File: src/rtl/regfile_wb_arbiter.sv
// regfile_wb_arbiter
//   Arbitrates two writeback sources (req0 = ALU, req1 = load unit) onto the
//   single write port of a register file. It also keeps a per-register
//   pending-write scoreboard and a saturating count of contested cycles.
//
// Ports
//   clk, rst                 clock; asynchronous active-high reset
//   req{0,1}_valid/addr/data writeback requests
//   req{0,1}_ready           combinational grant (transfer on valid && ready)
//   claim_valid, claim_addr  decode reserves a destination register
//   busy_vec                 registered pending-write bit per register
//   WE3, AD3, WD3            registered register-file write port
//   conflict_cnt             saturating count of cycles with both requests valid
module regfile_wb_arbiter #(
  parameter int ADDRESS_WIDTH = 5,
  parameter int DATA_WIDTH    = 32
) (
  input  logic                        clk,
  input  logic                        rst,
  input  logic                        req0_valid,
  input  logic [ADDRESS_WIDTH-1:0]    req0_addr,
  input  logic [DATA_WIDTH-1:0]       req0_data,
  output logic                        req0_ready,
  input  logic                        req1_valid,
  input  logic [ADDRESS_WIDTH-1:0]    req1_addr,
  input  logic [DATA_WIDTH-1:0]       req1_data,
  output logic                        req1_ready,
  input  logic                        claim_valid,
  input  logic [ADDRESS_WIDTH-1:0]    claim_addr,
  output logic [2**ADDRESS_WIDTH-1:0] busy_vec,
  output logic                        WE3,
  output logic [ADDRESS_WIDTH-1:0]    AD3,
  output logic [DATA_WIDTH-1:0]       WD3,
  output logic [15:0]                 conflict_cnt
);

  localparam int NREGS = 2**ADDRESS_WIDTH;

  // Index of the requester granted most recently. Reset value 1 lets req0
  // win the first contested cycle.
  logic                     last_grant;
  logic                     xfer;
  logic                     contested;
  logic [ADDRESS_WIDTH-1:0] sel_addr;
  logic [DATA_WIDTH-1:0]    sel_data;
  logic [NREGS-1:0]         busy_next;

  function automatic logic [15:0] sat_inc(input logic [15:0] v);
    if (v == 16'hFFFF) return v;
    return v + 16'd1;
  endfunction

  assign contested = req0_valid && req1_valid;

  always_comb begin
    req0_ready = 1'b0;
    req1_ready = 1'b0;
    if (contested) begin
      req0_ready = last_grant;
      req1_ready = !last_grant;
    end else begin
      req0_ready = req0_valid;
      req1_ready = req1_valid;
    end
  end

  assign xfer     = (req0_valid && req0_ready) || (req1_valid && req1_ready);
  assign sel_addr = req1_ready ? req1_addr : req0_addr;
  assign sel_data = req1_ready ? req1_data : req0_data;

  // Clear for the write completing this cycle first, so a claim landing on
  // the same register at the same edge takes priority.
  always_comb begin
    busy_next = busy_vec;
    if (WE3) busy_next[AD3] = 1'b0;
    if (claim_valid && (claim_addr != '0)) busy_next[claim_addr] = 1'b1;
    busy_next[0] = 1'b0;
  end

  // Arbitration stage -> register-file write port
  always_ff @(posedge clk or posedge rst) begin
    if (rst) begin
      last_grant <= 1'b1;
      WE3        <= 1'b0;
      AD3        <= '0;
      WD3        <= '0;
    end else begin
      WE3 <= xfer && (sel_addr != '0);
      if (xfer) begin
        last_grant <= req1_ready;
        AD3        <= sel_addr;
        WD3        <= sel_data;
      end
    end
  end

  always_ff @(posedge clk or posedge rst) begin
    if (rst) begin
      busy_vec     <= '0;
      conflict_cnt <= '0;
    end else begin
      busy_vec <= busy_next;
      if (contested) conflict_cnt <= sat_inc(conflict_cnt);
    end
  end

endmodule

File: config.mk
export PLATFORM = asap7
export DESIGN_NAME = regfile_wb_arbiter
export DESIGN_NICKNAME = d
export VERILOG_FILES = /design/src/rtl/regfile_wb_arbiter.sv
export SDC_FILE = /design/constraint.sdc
export NUM_CORES = 1
export LEC_CHECK = 0
export BUFFER_PORTS_ARGS = -buffer_cell BUFx2_ASAP7_75t_R
export CAP_MARGIN = 0
export CORE_UTILIZATION = 34
export CORNER = BC
export DETAILED_ROUTE_END_ITERATION = 16
export SKIP_CTS_REPAIR_TIMING = 1
export SLEW_MARGIN = 20
export SYNTH_ARGS = -nofsm -noshare
export SYNTH_HDL_FRONTEND = slang
export SYNTH_SLANG_ARGS = --single-unit
export TNS_END_PERCENT = 5
File: constraint.sdc
# times in ps, capacitances in fF
create_clock -name clk -period 300 [get_ports clk]
set_input_delay 45 -clock clk [delete_from_list [all_inputs] [get_ports clk]]
set_output_delay 45 -clock clk [all_outputs]
set_load 1 [all_outputs]
==> results_dict.tcl <==
set metrics [dict create \
    outcome "completed" \
    synth_seq_cells 86 \
    die_w_um 16.20 \
    maxSlewViolCount 0 \
    synth_adder_area_share 0 \
    ys_types 28 \
    synth_area_leaders "DFFASRHQNx1 48%, AO21x1 13%, AO32x1 6.3%" \
    peakVddDrop_uv 4137 \
    clockBufferDepth 2 \
    io_pins 172 \
    start_kind "flip-flop" \
    dp_hpwl_um 1308 \
    dr_wl_m3_um 784 \
    cp_data_arrival_time_ps 185 \
    clock_latency_ps 49 \
    area_growth_pct 28.43 \
    postRouteAntennaNets 0 \
    grt_util_all_layers 0.08021 \
    min_period_ps 229.8 \
    required_ps 255 \
    vias 5591 \
    synth-compound-area-share 0.2570 \
    port-buffer-count 170 \
    max_slew_margin 0.6777 \
    yosysTopAreaCell "DFFASRHQNx1" \
    final_cells 859 \
    via_per_inst 6.509 \
    drive_gt1_frac 0.2848 \
    finalClockSkew_ps 3.655 \
    syn_inst 510 \
    fin_crit_sh 0.7660 \
    tns_ps 0 \
    drt_pass1_iterations 4 \
    total_power_mw 1.651 \
    dpl-instance-area_um2 85.95 \
    cts_tree "done" \
    hp-class "input port to flip-flop" \
    gp_congestion 0.5772 \
    wl_m2_um 641 \
    clock.fmax_ghz 4.351 \
    first_iter_violations 192 \
    floorplan.rows 52 \
    wl_m4_um 213 \
    diodes 0 \
    worst_slew_pin_slew_ps 103.2 \
    setup_violations 0 \
    yosysSeqAreaShare 0.4757 \
    drc_errors 0 \
    fin_nets 834 \
    finalHoldViolCount 0 \
    syn-cell-area_um2 68.53 \
    p_leak_nw 38.25 \
    endpoint_kind "output port" \
    synth_top_area_share 0.4757 \
    finalWirelength_um 1740 \
    power.density_mw_per_mm2 18760 \
    first_global_vias 5414 \
    die_area_um2 262.3 \
    yosysWarnings 1 \
    grt_pass1_wl_um 2717 \
    synthXorXnorAreaFrac 0.02851 \
    clock_sinks 86 \
    maxCapViolations 0 \
    coreArea_um2 198.6 \
    rsz0062_at_grt "no" \
    cts.clk_slew.worst_paths_ps 21 \
    cts_root_buffer "BUFx4" \
    dieHeight_um 16.20 \
    route.detailed.wl_per_inst_um 2.026 \
    grt_remaining_overflow 0 \
    grt_max_degree 90 \
    initial_core_util 0.3450 \
    worstSetupPathType "flip-flop to output port" \
    yosys.area_share.simple 0.1389 \
    cts.htree.levels 3 \
    final_cell_area_um2 88.00 \
    cts_made_buffers 9 \
    crit_path_max_fanout 39 \
    syn_area_per_cell_um2 0.1344 \
    placed_cells 843 \
    synth_comb_area_leader "compound AO/OA/AOI/OAI gates" \
]
==> final cells by class <==
cell class / instances / area (um2)
clock buffer: 13 / 1.793
clock inverter: 3 / 0.2624
fill: 1044 / 110.6
inverter: 98 / 4.301
multi-input combinational: 291 / 29.09
sequential: 86 / 32.60
tap: 104 / 3.033
tie: 87 / 3.805
timing repair buffer: 177 / 13.12
==> flip-flops by register name, indices dropped and copies added (netlist names) <==
| signal | count |
|---|---|
| WE3 | 1 |
| last_grant | 1 |
| busy_vec | 31 |
| WD3 | 32 |
| AD3 | 5 |
| conflict_cnt | 16 |
==> per-layer routing <==
metal	vias to the layer above	part of all wire	global-route usage
M6	0	0	0
M1	2124	-	-
M5	0	0.059	0.03397
M3	391	0.45	0.1482
M4	89	0.12	0.03929
M2	2987	0.37	0.1756
M7	-	0	0
==> cells by family (layout without fill, tap and decap cells) <==
group,Yosys count,in the layout
compound gates,176,176
xor+xnor,12,12
buf+inv,131,291
flops,86,86
other cells,2,87
simple gates,103,103
==> path summary, 6_finish.rpt <==
check | start | end | slack, ps | cells after the start
worst min-delay path | req0_data[16] | WD3[16] | 6 | 2
worst max register to register | conflict_cnt[4] | conflict_cnt[1] | 109 | 4
max in group asynchronous | rst | busy_vec[21] | 213 | 3
worst min register to register | busy_vec[1] | busy_vec[1] | 40 | 1
min in group asynchronous | rst | conflict_cnt[7] | 11 | 2
worst max-delay path | last_grant | req1_ready | 70 | 3
==> cells in the final DEF (no fill, tap or decap), types with 5 or more instances in the layout <==
cell type	count
XNOR2x2	10
INVx1	97
TIEHIx1	86
AOI21x1	6
OR4x1	7
OR3x1	15
NOR2x1	42
BUFx2	170
BUFx4	9
AND4x1	6
OAI21x1	25
AO21x1	102
AND3x1	16
BUFx3	5
AO32x1	37
DFFASRHQNx1	86
==> worst max-delay path: stages, from the launching register on <==
cell	delay, ps
DFFASRHQNx1	47
BUFx3	42
OA21x2	30
BUFx2	16
==> metrics by stage <==
stage	hold WS (ps)	setup WS [ps]	util
floorplan	37.57	29.49	-
CTS	4.110	68.25	0.4430
detailed placement	39.31	99.03	0.4327
global route	2.328	62.54	0.4430
finish	5.560	70.19	0.4430
global placement	38.79	100.8	0.4327
==> cells in the mapped netlist, drive strengths merged <==
cell,number
AO21,102
INV,98
DFFASRHQN,86
NOR2,42
AO32,37
BUF,33
OAI21,25
AND3,16
OR3,15
XNOR2,12
OR4,9
AND4,6
AOI21,6
NAND2,4
AND2,3
AND5,3
OAI22,3
OR5,3
OA21,2
OR2,2
OA211,1
TIEHI,1
TIELO,1
==> power breakdown <==
group	switching [mW]	internal, mW
clock network	0.156	0.160
registers	0.118	0.585
logic	0.293	0.340
No activity file was read; power rests on OpenSTA's default activity.
